<file path="src/rtl/cover_pkg.sv">
// rtl/cover_pkg.sv - shared types and constants for toggle-cover collectors
package cover_pkg;

    localparam int COVER_IDX_W         = 64;
    localparam int COVER_TOTAL_DEFAULT = 8744;

    typedef logic [COVER_IDX_W-1:0] cover_index_t;

    // Index width for an n-entry vector, never narrower than one bit
    function automatic int idx_width(input int n);
        return (n > 1) ? $clog2(n) : 1;
    endfunction

endpackage

</file>
<file path="src/rtl/cover_prio_enc.sv">
// rtl/cover_prio_enc.sv - lowest-set-bit priority encoder
module cover_prio_enc
    import cover_pkg::*;
#(
    parameter  int WIDTH = 130,
    localparam int IDX_W = idx_width(WIDTH)
) (
    input  logic [WIDTH-1:0] req,
    output logic             any,
    output logic [IDX_W-1:0] idx,
    output logic [WIDTH-1:0] onehot
);

    assign any = |req;

    // Two's-complement trick isolates the lowest set bit
    assign onehot = req & (~req + WIDTH'(1));

    // Scan high to low so the lowest set bit is the last one written
    always_comb begin
        idx = '0;
        for (int i = WIDTH - 1; i >= 0; i--) begin
            if (req[i]) begin
                idx = IDX_W'(i);
            end
        end
    end

endmodule

</file>
<file path="src/rtl/toggle_cover_collector.sv">
// rtl/toggle_cover_collector.sv - sticky toggle-cover bitmap with first-hit index stream
module toggle_cover_collector
    import cover_pkg::*;
#(
    parameter  int WIDTH       = 130,
    parameter  int COVER_INDEX = 0,
    parameter  int COVER_TOTAL = COVER_TOTAL_DEFAULT,
    localparam int CNT_W       = $clog2(WIDTH + 1),
    localparam int IDX_W       = idx_width(WIDTH)
) (
    input  logic                   gbl_clk,
    input  logic                   reset,
    input  logic                   en,
    input  logic                   clear,
    input  logic [WIDTH-1:0]       valid,
    output logic                   out_valid,
    input  logic                   out_ready,
    output logic [COVER_IDX_W-1:0] out_index,
    output logic [WIDTH-1:0]       covered,
    output logic [CNT_W-1:0]       reported_cnt,
    output logic                   all_covered
);

    // This group must fit inside the design-wide index space
    generate
        if (COVER_INDEX + WIDTH > COVER_TOTAL) begin : g_range_check
            $error("toggle_cover_collector: COVER_INDEX + WIDTH exceeds COVER_TOTAL");
        end
    endgenerate

    logic [WIDTH-1:0]   covered_q, covered_d;
    logic [WIDTH-1:0]   pending_q, pending_d;
    logic               out_valid_q, out_valid_d;
    cover_index_t       out_index_q, out_index_d;
    logic [CNT_W-1:0]   cnt_q, cnt_d;

    logic [WIDTH-1:0]   hits;
    logic [WIDTH-1:0]   new_hits;
    logic               pend_any;
    logic [IDX_W-1:0]   pop_idx;
    logic [WIDTH-1:0]   pop_onehot;
    logic               stage_free;
    logic               pop;
    logic               xfer;

    // Lowest pending point goes out first
    cover_prio_enc #(
        .WIDTH (WIDTH)
    ) u_prio_enc (
        .req    (pending_q),
        .any    (pend_any),
        .idx    (pop_idx),
        .onehot (pop_onehot)
    );

    assign hits       = en ? valid : '0;
    assign new_hits   = hits & ~covered_q;
    assign stage_free = ~out_valid_q | out_ready;
    assign pop        = stage_free & pend_any;
    assign xfer       = out_valid_q & out_ready;

    // Next-state: capture first hits, load the output stage, count accepted beats
    always_comb begin
        covered_d   = covered_q | hits;
        pending_d   = (pending_q & ~(pop ? pop_onehot : '0)) | new_hits;
        out_valid_d = stage_free ? pend_any : out_valid_q;
        out_index_d = pop ? (cover_index_t'(COVER_INDEX) + cover_index_t'(pop_idx)) : out_index_q;
        cnt_d       = (xfer && (cnt_q != CNT_W'(WIDTH))) ? cnt_q + CNT_W'(1) : cnt_q;
    end

    // State update; reset beats clear, clear beats everything else in the cycle
    always_ff @(posedge gbl_clk) begin
        if (!reset) begin
            covered_q   <= '0;
            pending_q   <= '0;
            out_valid_q <= 1'b0;
            out_index_q <= '0;
            cnt_q       <= '0;
        end else if (clear) begin
            covered_q   <= '0;
            pending_q   <= '0;
            out_valid_q <= 1'b0;
            cnt_q       <= '0;
        end else begin
            covered_q   <= covered_d;
            pending_q   <= pending_d;
            out_valid_q <= out_valid_d;
            out_index_q <= out_index_d;
            cnt_q       <= cnt_d;
        end
    end

    assign out_valid    = out_valid_q;
    assign out_index    = out_index_q;
    assign covered      = covered_q;
    assign reported_cnt = cnt_q;
    assign all_covered  = (cnt_q == CNT_W'(WIDTH));

endmodule
</file>
<file path="config.mk">
export PLATFORM = asap7
export DESIGN_NAME = toggle_cover_collector
export DESIGN_NICKNAME = d
export VERILOG_FILES = /design/src/rtl/cover_pkg.sv /design/src/rtl/cover_prio_enc.sv /design/src/rtl/toggle_cover_collector.sv
export SDC_FILE = /design/constraint.sdc
export NUM_CORES = 1
export LEC_CHECK = 0
export BUFFER_PORTS_ARGS = -buffer_cell BUFx2_ASAP7_75t_R
export CAP_MARGIN = 10
export CORE_MARGIN = 2.5
export CORE_UTILIZATION = 30
export CORNER = TC
export CTS_CLUSTER_SIZE = 8
export DETAILED_ROUTE_END_ITERATION = 8
export PLACE_DENSITY_LB_ADDON = 0.1
export SLEW_MARGIN = 20
export SYNTH_ARGS = -nofsm -noshare
export SYNTH_HDL_FRONTEND = slang
export SYNTH_SLANG_ARGS = --single-unit
</file>
<file path="constraint.sdc">
# times in ps, capacitances in fF
create_clock -name gbl_clk -period 1940 [get_ports gbl_clk]
set_input_delay 388 -clock gbl_clk [delete_from_list [all_inputs] [get_ports gbl_clk]]
set_output_delay 388 -clock gbl_clk [all_outputs]
set_load 0.5 [all_outputs]
</file>
# [Word level (Yosys, flattened, before mapping)]
# Index checks and enable logic that the tools add are counted.
[word_totals] regBits=277 input_bits=135 output_inout_bits=204 word_cells=159
[classes] add_sub_neg=2 n_eq_ne=2 mux=132 bitwise=14 reduce_logical=4
[ops] cell="8-bit 2-to-1 mux" n=130
[ops] cell="130-bit bitwise AND" n=3
[ops] cell="130-bit inverter" n=3
[ops] cell="130-bit 2-to-1 mux" n=2
[ops] cell="130-bit OR" n=2
[ops] cell="130-bit by 1-bit adder with 130-bit output, second input constant" n=1
[ops] cell="130-bit OR reduction" n=1
[ops] cell="8-bit by 1-bit adder with 8-bit output, second input constant" n=1
[ops] cell="8-bit == test, second input constant" n=1
[ops] cell="8-bit inequality test, second input constant" n=1
[ops] cell="1-bit inverter" n=3
[ops] cell="1-bit bitwise AND" n=2
[ops] cell="2-bit AND reduction" n=1
[ops] cell="2-bit OR reduction" n=1
[ops] cell="1-bit logical AND" n=1
[ops] cell="1-bit OR" n=1

# [Logic depth before layout (Yosys ltp)]
# Gate-level depths: netlist of run 1.
[depth] depth_word=130 depth_mapped=27 depth_no_buf=26

# [Cells and area by module]
# A second synthesis of run 1 with hierarchy kept.
[hier_totals] hier_cells=2006 hier_area_um2=224.182
[by_module_without_submodules] module="toggle_cover_collector" n_inst=1 cells_each=1380 area_each_um2=170.761 seq_area_each_um2=80.773
[by_module_without_submodules] module="cover_prio_enc" n_inst=1 cells_each=626 area_each_um2=53.421 seq_area_each_um2=0.000

# [Worst setup path after synthesis of run 1]
# No wires, ideal clock.
[synth_timing] kind="in2reg" from="input out_ready" to="register pending_q[129]" setup_ps=5.7 arrival_ps=989.2 required_time_ps=1934.3 path_slack_ps=945.1 path_stages=18 path_buffers=0 path_cell_list="INVx1 > AO32x1 > INVx2 > AND3x1 > AND3x1 > AND2x2 > AND4x1 > AND3x1 > AND5x1 > AND3x1 > AND5x1 > AND4x1 > AND4x1 > AND3x1 > AND4x2 > AND5x1 > NOR2x1 > OA21x2"
[synth_between] elab_chain_len=6
[synth_rtl] item="start, declared" line="toggle_cover_collector.sv:17" rtl="input logic out_ready,"
[synth_rtl] item="1-bit OR" line="toggle_cover_collector.sv:58" rtl="assign stage_free = ~out_valid_q | out_ready;"
[synth_rtl] item="1-bit bitwise AND" line="toggle_cover_collector.sv:59" rtl="assign pop = stage_free & pend_any;"
[synth_rtl] item="130-bit 2-to-1 mux" line="toggle_cover_collector.sv:65" rtl="pending_d = (pending_q & ~(pop ? pop_onehot : '0)) | new_hits;"
[synth_rtl] item="130-bit inverter" line="toggle_cover_collector.sv:65"
[synth_rtl] item="130-bit bitwise AND" line="toggle_cover_collector.sv:65"
[synth_rtl] item="130-bit OR" line="toggle_cover_collector.sv:65"
[synth_rtl] item="end signal, assigned" line="toggle_cover_collector.sv:86" rtl="pending_q <= pending_d;"
[synth_rtl] item="end, declared" line="toggle_cover_collector.sv:32" rtl="logic [WIDTH-1:0] pending_q, pending_d;"
# Every way passes these cells.
# A chain may end at the register's enable or synchronous reset.

# [Final worst setup path of run 1]
# Ends and elaborated chain as after synthesis.

==> results of run 1 <==
==> per-stage QoR <==
| stage | setup slack [ps] | total power (W) | utilization [%] | hold WS (ps) | cell area (sq um) |
|---|---|---|---|---|---|
| floorplan | 945 | 0.000255 | - | 52.0 | 210 |
| CTS | 951 | 0.000482 | 35.2 | 54.3 | 239 |
| global placement | 868 | 0.000271 | 33.3 | 53.7 | 227 |
| finish | 945 | 0.000478 | 35.4 | 54.1 | 241 |
| global route | 930 | 0.000494 | 35.4 | 56.7 | 241 |
| detailed placement | 861 | 0.000271 | 33.3 | 54.1 | 227 |
==> flip-flops by register name, indices dropped and copies added, names as in the netlist <==
register	count
covered	130
out_index	8
out_valid	1
pending_q	130
reported_cnt	8
==> area by class of cell <==
| class | instances | area, sq um |
|---|---|---|
| fillers | 3392 | 439 |
| clock buffers | 42 | 12.6 |
| flip-flops and latches | 277 | 80.8 |
| multi-input cells | 1110 | 106 |
| tie cells | 56 | 2.45 |
| inverters | 217 | 9.51 |
| repair buffers | 289 | 22.8 |
| well taps | 241 | 7.03 |
==> worst max-delay path by stage <==
stage                          from                        end  slack (ps)  depth (start not counted)
after floorplan           out_ready  pending_q[129]$_SDFF_PP0_         945                         18
after global placement    out_ready  pending_q[129]$_SDFF_PP0_         868                         19
after detailed placement  out_ready  pending_q[129]$_SDFF_PP0_         861                         19
after CTS                 out_ready  pending_q[129]$_SDFF_PP0_         951                         19
after global routing      out_ready  pending_q[129]$_SDFF_PP0_         930                         19
final                     out_ready  pending_q[129]$_SDFF_PP0_         945                         19
==> routing by layer <==
layer  vias up  share of wire, %
M7           -                 0
M4         264               9.7
M6           0                 0
M2        8604                41
M5           0               7.6
M3         737                42
M1        6331                 -
==> critical path: stages <==
cell and delay, ps:
BUFx2 18, INVx1 11, AO32x1 47, INVx2 20, AND3x1 37, AND3x1 33
AND2x2 30, AND4x1 37, AND3x1 39, AND5x1 56, AND3x1 37, AND5x1 55
AND4x1 49, AND4x1 43, AND3x1 34, AND4x2 50, AND5x1 47, NOR2x1 11
OA21x2 25
==> cells by family after synthesis <==
kind of cell | after synthesis
flops | 277
xor+xnor | 1
compound gates | 408
buf+inv | 378
simple gates | 701
other cells | 1
==> where the power goes <==
group	switching [W]	leakage, nW	internal (W)
Sequential	0.00000771	61.5	0.000179
Clock	0.0000737	19.9	0.000137
Combinational	0.0000376	147	0.0000434
==> placed cells by master (no fill, tap or decap), types with 2 or more instances in the layout <==
| cell type | Yosys | routed |
|---|---|---|
| BUFx2 | 155 | 281 |
| TIELOx1 | 1 | 56 |
| AND3x1 | 209 | 209 |
| AND4x1 | 91 | 91 |
| DFFHQNx1 | 277 | 277 |
| OR2x2 | 3 | 3 |
| OR3x1 | 10 | 10 |
| OA21x2 | 132 | 132 |
| NAND2x1 | 62 | 62 |
| AND2x2 | 185 | 185 |
| AO32x1 | 13 | 13 |
| AOI21x1 | 30 | 30 |
| BUFx10 | 0 | 2 |
| INVx1 | 216 | 216 |
| OAI21x1 | 32 | 32 |
| BUFx24 | 0 | 4 |
| AND4x2 | 2 | 2 |
| AOI22x1 | 2 | 2 |
| NOR2x1 | 92 | 92 |
| AO21x1 | 155 | 155 |
| OA211x2 | 40 | 40 |
| BUFx8 | 0 | 5 |
| OA22x2 | 2 | 2 |
| BUFx16f | 0 | 36 |
| AND5x1 | 42 | 42 |
==> flow_metrics.env, run 1 <==
export IMPL_fin_skew_ps=9.86
export IMPL_synth_compound_area_share_pct=19.9
export IMPL_clk_path_buf_depth=3
export IMPL_synth_comb_area_leader="simple AND/OR/NAND/NOR gates"
export IMPL_drc=0
export IMPL_wl_m3_um=2540
export IMPL_ir_worst_vdd_v=0.000657
export IMPL_status="complete, no violations"
export IMPL_rsz0062_at_grt="false"
export IMPL_period_needed_ps=995
export IMPL_die_x_um=31.3
export IMPL_grt_ovfl_total=0
export IMPL_arrival_ps=1074
export IMPL_grt_use_m2_pct=16.1
export IMPL_cts_sinks=277
export IMPL_synth_adder_area_share_pct=0
export IMPL_critPathMaxFanout=6
export IMPL_grt_max_degree=175
export IMPL_synthTopCellsByArea="DFFHQNx1 39%, AND3x1 8.8%, AND2x2 7.8%"
export IMPL_holdPathStages=1
export IMPL_initial_core_util_pct=30.6
export IMPL_dr_pass1_iters=4
export IMPL_core_rowCount=96
export IMPL_pin_count=339
export IMPL_required_ps=2019
export IMPL_ys_seq_elements=277
export IMPL_min_to="covered[23]$_SDFF_PP0_"
export IMPL_grt_busiest_layer="M2"
export IMPL_dr_wl_m4_um=595
export IMPL_grt_pass1_wl_um=8730
export IMPL_core_area_sq_um=680
export IMPL_worstReg2RegEnd="pending_q[129]$_SDFF_PP0_"
export IMPL_num_nets_final=2126
export IMPL_critPathCaptureType="flip-flop"
export IMPL_grt_pass1_vias=14642
export IMPL_grt_use_m4_pct=3.22
export IMPL_postSynthCellCount=1766
export IMPL_dp_cells=2186
export IMPL_hold_path_class="reg -> reg"
export IMPL_powerDensity_nw_per_um2=1980
export IMPL_via_count=15936
export IMPL_post_synth_top_area_cell="DFFHQNx1"
export IMPL_antenna_cells=0
export IMPL_finalCritPeriodShare_pct=51.3
export IMPL_dieArea_sq_um=982
export IMPL_wl_per_cell_um=2.74
export IMPL_place_gp_congestion=0.549
export IMPL_synth_seq_area_share_pct=38.8
export IMPL_synth_ff_type="DFFHQNx1"
export IMPL_maxSlewViolCount=0
export IMPL_cp_start_kind="input port"
export IMPL_portBuffers=282
export IMPL_stdcell_count=2232
export IMPL_r2r_start="pending_q[49]$_SDFF_PP0_"
export IMPL_ctsResizeCount=0
export IMPL_cts_root_buffer="BUFx8"
export IMPL_hold_start="covered[23]$_SDFF_PP0_"
export IMPL_first_iter_violations=308
export IMPL_max_slew_margin_rel_pct=38.8
export IMPL_maxCapViolations=0
export IMPL_synth_simple_gate_area_share_pct=30.9
export IMPL_post_cts_setup_buffers=0
export IMPL_synth_top_area_share_pct=38.8
export IMPL_leakage_nw=229
export IMPL_syn_area_sq_um=208
export IMPL_avgSynthCellArea_sq_um=0.118
export IMPL_tritoncts="done"
export IMPL_synth_async_reset_ratio_pct=0
export IMPL_cts_buffers=40
export IMPL_layout_drive_gt1_share_pct=35.2
export IMPL_final_setup_tns_ps=0
export IMPL_hold_viol_final=0
export IMPL_tightest_slew_ps=196
export IMPL_use_m3_pct=12.7
export IMPL_ys_top_cells_by_count="277 x DFFHQNx1, 216 x INVx1, 209 x AND3x1, 185 x AND2x2"
export IMPL_synth_xor_area_share_pct=0.0771
export IMPL_worst_setup_path_type="in -> reg"
export IMPL_drt_m2_wl_um=2510
export IMPL_ctsHtreeMaxLevel=2
export IMPL_path_clk_slew_ps=10
export IMPL_setup_viol=0
export IMPL_max_freq_mhz=1010
export IMPL_die_h_um=31.3
export IMPL_dp_hpwl_um=4620
export IMPL_wirelength_um=6110
export IMPL_drtAntennaViolNets=0
export IMPL_syn_to_final_growth_pct=15.9
export IMPL_ys_types=32
export IMPL_worst_r2r_cell_count=23
export IMPL_r2r_slack_ps=1026
export IMPL_cts_hold_buffers=0
export IMPL_synth_warnings=1
export IMPL_synth_most_common_cell="DFFHQNx1"
export IMPL_grt_usage_pct=7.11
export IMPL_via_per_inst=7.14
export IMPL_clock_latency_ps=93
Power figures use the tool's default switching activity.
==> run 2, diff against run 1 <==
==> constraint.sdc (replaced) <==
# times in ps, capacitances in fF
create_clock -name gbl_clk -period 940 [get_ports gbl_clk]
set_input_delay 188 -clock gbl_clk [delete_from_list [all_inputs] [get_ports gbl_clk]]
set_output_delay 188 -clock gbl_clk [all_outputs]
set_load 0.5 [all_outputs]
==> flow_metrics.env, run 2 (synthesis gave the netlist of run 1 again) <==
export IMPL_status="complete, no violations"
export IMPL_drtAntennaViolNets=0
export IMPL_hold_start="covered[23]$_SDFF_PP0_"
export IMPL_slowest_stage="DFFHQNx1"
export IMPL_die_x_um=31.3
export IMPL_pin_count=339
export IMPL_critPathMaxFanout=6
export IMPL_grt_pass1_vias=14779
export IMPL_holdPathStages=1
export IMPL_cts_root_buffer="BUFx8"
export IMPL_min_to="covered[23]$_SDFF_PP0_"
export IMPL_finish_utilization_pct=35.8
export IMPL_layout_drive_gt1_share_pct=36.3
export IMPL_worstReg2RegEnd="pending_q[129]$_SDFF_PP0_"
export IMPL_core_rowCount=96
export IMPL_drc=0
export IMPL_via_count=16038
export IMPL_maxSlewViolCount=0
export IMPL_via_per_inst=7.08
export IMPL_core_area_sq_um=680
export IMPL_tightest_slew_ps=260
export IMPL_syn_to_final_growth_pct=17.2
export IMPL_die_h_um=31.3
export IMPL_ctsHtreeMaxLevel=2
export IMPL_rsz0062_at_grt="false"
export IMPL_grt_usage_pct=7.21
export IMPL_wl_per_cell_um=2.72
export IMPL_grt_use_m4_pct=3.62
export IMPL_final_common_cell="BUFx2"
export IMPL_final_setup_tns_ps=0
export IMPL_fin_skew_ps=10.7
export IMPL_cts_hold_buffers=0
export IMPL_grt_pass1_wl_um=8870
export IMPL_dieArea_sq_um=982
export IMPL_num_nets_final=2157
export IMPL_worst_r2r_cell_count=23
export IMPL_first_iter_violations=345
export IMPL_period_needed_ps=897
export IMPL_max_slew_margin_rel_pct=18.9
export IMPL_antenna_cells=0
export IMPL_hold_path_class="reg -> reg"
export IMPL_placed_cell_area_sq_um=229
export IMPL_grt_ovfl_total=0
export IMPL_critPathCaptureType="flip-flop"
export IMPL_hold_viol_final=0
export IMPL_required_ps=1023
export IMPL_layout_common_cells="281 x BUFx2, 277 x DFFHQNx1, 216 x INVx1"
export IMPL_slowest_delay_ps=66
export IMPL_leakage_nw=234
export IMPL_ir_worst_vdd_v=0.00148
export IMPL_r2r_slack_ps=43
export IMPL_tritoncts="done"
export IMPL_dr_pass1_iters=4
export IMPL_clk_path_buf_depth=3
export IMPL_finalCritPeriodShare_pct=95.4
export IMPL_cp_start_kind="flip-flop"
export IMPL_crit_path_cell_trace="AND4x1, AND2x2, AND2x2, NAND3x1, OR3x1, NOR2x1, AO32x1, INVx2, AND3x1, AND3x1, AND2x2, AND4x1, AND3x1, AND5x1, AND3x1, AND5x1, AND4x1, AND4x1, AND3x1, AND4x2, AND5x1, NOR2x1, OA21x2"
export IMPL_place_gp_congestion=0.555
export IMPL_grt_max_degree=165
export IMPL_portBuffers=282
export IMPL_cts_buffers=40
export IMPL_clock_latency_ps=95
export IMPL_use_m3_pct=12.8
export IMPL_maxCapViolations=0
export IMPL_powerDensity_nw_per_um2=4090
export IMPL_cts_sinks=277
export IMPL_worst_setup_path_type="reg -> reg"
export IMPL_max_freq_mhz=1120
export IMPL_arrival_ps=980
export IMPL_ctsResizeCount=0
export IMPL_wirelength_um=6160
export IMPL_post_cts_setup_buffers=0
export IMPL_setup_viol=0
export IMPL_initial_core_util_pct=30.6
export IMPL_grt_use_m2_pct=16.2
export IMPL_r2r_start="pending_q[102]$_SDFF_PP0_"
export IMPL_dp_hpwl_um=4730
export IMPL_grt_busiest_layer="M2"
export IMPL_cpMostUsedCell="AND3x1"
export IMPL_design_area_sq_um=244
export IMPL_path_clk_slew_ps=11
run 2: per-stage QoR:
step	hold WS, ps	worst slack (ps)	total power, W	instances
3_5_place_dp	54.0	55.8	0.000562	2218
3_3_place_gp	53.7	59.8	0.000562	2218
2_1_floorplan	52.0	96.5	0.000526	1821
6_report	53.7	43.2	0.000997	2265
5_1_grt	56.3	16.2	0.00103	2265
4_1_cts	54.2	46.2	0.00100	2262
run 2: how the worst max path moves through the flow:
stage,start,end,slack (ps),cells after the start
after CTS,pending_q[51]$_SDFF_PP0_,pending_q[129]$_SDFF_PP0_,46,23
after global routing,pending_q[6]$_SDFF_PP0_,pending_q[129]$_SDFF_PP0_,16,23
after floorplan,pending_q[126]$_SDFF_PP0_,out_index[1]$_SDFFE_PN0P_,96,26
after global placement,pending_q[126]$_SDFF_PP0_,out_index[1]$_SDFFE_PN0P_,60,26
after detailed placement,pending_q[51]$_SDFF_PP0_,pending_q[129]$_SDFF_PP0_,56,23
final,pending_q[102]$_SDFF_PP0_,pending_q[129]$_SDFF_PP0_,43,23
run 2: where the power goes:
part	internal (W)	switching [W]	leakage [nW]
clock network	0.000284	0.000158	20.3
registers	0.000369	0.0000130	61.5
logic	0.0000914	0.0000818	152
run 2: critical path: cells and delay by family, from the launching register on:
family	cells	cell delay, ps
AOI/OAI and AO/OA	2	75
buffers and inverters	1	20
DFF	1	66
and+or+nand+nor	20	717
run 2: routing by layer:
layer  wire [um]  up-vias
M7             0        -
M6             0        0
M5           436        2
M4           657      261
M3          2590      797
M2          2470     8583
M1             -     6395
run 2: final cells by class:
class / instances / area, sq um
Multi-Input combinational cell: 1110 / 106
Tap cell: 241 / 7.03
Fill cell: 3368 / 437
Clock inverter: 2 / 0.292
Timing Repair Buffer: 320 / 25.2
Sequential cell: 277 / 80.8
Inverter: 217 / 9.51
Tie cell: 56 / 2.45
Clock buffer: 42 / 12.6
==> run 3, diff against run 2 <==
--- a/config.mk
+++ b/config.mk
@@ -16,4 +16,6 @@
 export SLEW_MARGIN = 20
 export SYNTH_ARGS = -nofsm -noshare
 export SYNTH_HDL_FRONTEND = slang
+export SYNTH_HIERARCHICAL = 1
+export SYNTH_MINIMUM_KEEP_SIZE = 0
 export SYNTH_SLANG_ARGS = --single-unit
==> flow_metrics.env, run 3 <==
export IMPL_status="complete, no violations"
export IMPL_die_h_um=32.3
export IMPL_grt_ovfl_total=0
export IMPL_final_common_cell="INVx1"
export IMPL_synth_warnings=33
export IMPL_core_rowCount=100
export IMPL_critPathCaptureType="flip-flop"
export IMPL_grt_pass1_wl_um=9330
export IMPL_path_clk_slew_ps=10
export IMPL_synth_seq_area_share_pct=36.0
export IMPL_synthTopCellsByArea="DFFHQNx1 36%, AND2x2 12%, AO21x1 8.5%"
export IMPL_r2r_slack_ps=86
export IMPL_worst_path_buf_inv=2
export IMPL_dp_hpwl_um=5030
export IMPL_hold_viol_final=0
export IMPL_cts_root_buffer="BUFx8"
export IMPL_wl_m3_um=2660
export IMPL_hold_path_class="reg -> reg"
export IMPL_worst_setup_path_type="reg -> reg"
export IMPL_arrival_ps=935
export IMPL_rsz0062_at_grt="false"
export IMPL_ys_seq_elements=277
export IMPL_tightest_slew_ps=213
export IMPL_place_gp_congestion=0.555
export IMPL_finalCritPeriodShare_pct=90.9
export IMPL_num_nets_final=2401
export IMPL_ctsResizeCount=0
export IMPL_critPathMaxFanout=10
export IMPL_r2r_start="pending_q[3]$_SDFF_PP0_"
export IMPL_antenna_cells=0
export IMPL_required_ps=1021
export IMPL_first_iter_violations=332
export IMPL_via_count=16986
export IMPL_period_needed_ps=854
export IMPL_cts_buffers=40
export IMPL_synth_ff_type="DFFHQNx1"
export IMPL_crit_start="pending_q[3]$_SDFF_PP0_"
export IMPL_layout_common_cells="402 x INVx1, 300 x AND2x2, 281 x BUFx2"
export IMPL_dp_cells=2473
export IMPL_max_slew_margin_rel_pct=33.3
export IMPL_layout_drive_gt1_share_pct=35.6
export IMPL_leakage_nw=247
export IMPL_dieArea_sq_um=1050
export IMPL_grt_pass1_vias=16152
export IMPL_grt_max_degree=112
export IMPL_slowest_stage="OR5x1"
export IMPL_cts_sinks=277
export IMPL_drc=0
export IMPL_worstReg2RegEnd="pending_q[115]$_SDFF_PP0_"
export IMPL_maxCapViolations=0
export IMPL_synth_top_area_share_pct=36.0
export IMPL_die_x_um=32.3
export IMPL_syn_to_final_growth_pct=15.2
export IMPL_cts_hold_buffers=0
export IMPL_endpoint="pending_q[115]$_SDFF_PP0_"
export IMPL_path_depth=21
export IMPL_via_per_inst=6.74
export IMPL_wl_per_cell_um=2.53
export IMPL_crit_path_cell_trace="INVx1, OR4x1, NOR2x2, NAND2x1, OR4x2, NOR2x2, AND3x4, AND5x2, INVx1, OR5x1, OR5x1, OR5x1, NOR2x1, AND3x1, AND4x2, AND2x4, AND5x2, AND5x2, NAND2x1, AO32x1, AND2x2"
export IMPL_drtAntennaViolNets=0
export IMPL_powerDensity_nw_per_um2=3830
export IMPL_ys_top_cells_by_count="402 x INVx1, 300 x AND2x2, 277 x DFFHQNx1, 218 x AO21x1, 120 x OA21x2"
export IMPL_drt_m2_wl_um=2640
export IMPL_ys_types=36
export IMPL_syn_area_sq_um=224
export IMPL_maxSlewViolCount=0
export IMPL_wirelength_um=6380
export IMPL_avgSynthCellArea_sq_um=0.112
export IMPL_cp_top_family="simple AND/OR/NAND/NOR gates"
export IMPL_tritoncts="done"
export IMPL_core_area_sq_um=736
export IMPL_postSynthCellCount=2006
export IMPL_clock_latency_ps=94
export IMPL_setup_viol=0
export IMPL_post_synth_top_area_cell="DFFHQNx1"
export IMPL_portBuffers=282
export IMPL_stdcell_count=2519
export IMPL_ir_worst_vdd_v=0.00207
export IMPL_final_setup_tns_ps=0
export IMPL_initial_core_util_pct=30.4
export IMPL_grt_usage_pct=7.05
export IMPL_dr_wl_m4_um=655
export IMPL_max_freq_mhz=1170
export IMPL_dr_pass1_iters=4
export IMPL_synth_most_common_cell="INVx1"
export IMPL_worst_r2r_cell_count=21
export IMPL_slowest_delay_ps=64
export IMPL_pin_count=339
export IMPL_fin_skew_ps=9.81
export IMPL_synth_async_reset_ratio_pct=0
export IMPL_post_cts_setup_buffers=0
export IMPL_cp_start_kind="flip-flop"
export IMPL_ctsHtreeMaxLevel=2
export IMPL_total_power_w=0.000988
export IMPL_clk_path_buf_depth=3
## run 3: cell count changes after synthesis, moves of 45 or more
cell | before | now
AND4x1 | 91 | 46
AND3x1 | 209 | 85
AND2x2 | 185 | 300
INVx1 | 216 | 402
AOI21x1 | 30 | 109
AO21x1 | 155 | 218
## run 3: kinds of logic (layout without fill, tap and decap cells)
group / Yosys count / after routing / share of synthesized area [%]
other cells: 1 / 56 / 0.0195
simple gates: 698 / 698 / 28.8
compound gates: 499 / 499 / 22.5
buf+inv: 530 / 737 / 12.6
xor+xnor: 1 / 1 / 0.0715
flops: 277 / 277 / 36.0
## run 3: stage by stage
| stage | area, sq um | hold WS, ps | worst slack (ps) | utilization [%] |
|---|---|---|---|---|
| floorplan | 227 | 71.1 | 166 | - |
| global placement | 245 | 73.0 | 103 | 33.2 |
| detailed placement | 245 | 72.7 | 97.4 | 33.2 |
| CTS | 257 | 71.1 | 86.8 | 35.0 |
| global route | 258 | 72.2 | 61.0 | 35.1 |
| finish | 258 | 71.0 | 86.0 | 35.1 |
## run 3: layout make-up
type / instances / area [sq um]
clock buffers: 42 / 12.6
multi-input cells: 1198 / 115
repair buffers: 291 / 22.3
well taps: 251 / 7.32
flip-flops and latches: 277 / 80.8
tie cells: 56 / 2.45
fillers: 3847 / 478
inverters: 402 / 17.6
clock inverters: 2 / 0.292
## run 3: power breakdown
| group | total (W) | internal [W] | switching [W] | leakage [nW] |
|---|---|---|---|---|
| combinational | 0.000172 | 0.0000844 | 0.0000870 | 165 |
| clock | 0.000440 | 0.000284 | 0.000156 | 20.3 |
| sequential | 0.000377 | 0.000369 | 0.00000752 | 61.5 |
## run 3: worst min-delay path, cell delays in order, from the launching register on
cell      delay, ps
DFFHQNx1         49
AO21x1           23
AND2x2           18
## run 3: worst min path at each step
stage	from	cells past startpoint	endpoint	slack, ps
finish	covered[24]$_SDFF_PP0_	2	pending_q[24]$_SDFF_PP0_	71
global route	covered[58]$_SDFF_PP0_	2	pending_q[58]$_SDFF_PP0_	72
CTS	covered[24]$_SDFF_PP0_	2	pending_q[24]$_SDFF_PP0_	71
detailed placement	covered[91]$_SDFF_PP0_	2	covered[91]$_SDFF_PP0_	73
global placement	covered[67]$_SDFF_PP0_	2	covered[67]$_SDFF_PP0_	73
floorplan	covered[0]$_SDFF_PP0_	2	covered[0]$_SDFF_PP0_	71
## run 3: routing by layer
| metal | track usage, % | share of wire, % | vias up |
|---|---|---|---|
| M6 | 0 | 0 | 0 |
| M2 | 16.0 | 41 | 8958 |
| M5 | 2.88 | 6.8 | 0 |
| M3 | 12.5 | 42 | 828 |
| M4 | 3.37 | 10 | 266 |
| M7 | 0 | 0 | - |
| M1 | - | - | 6934 |
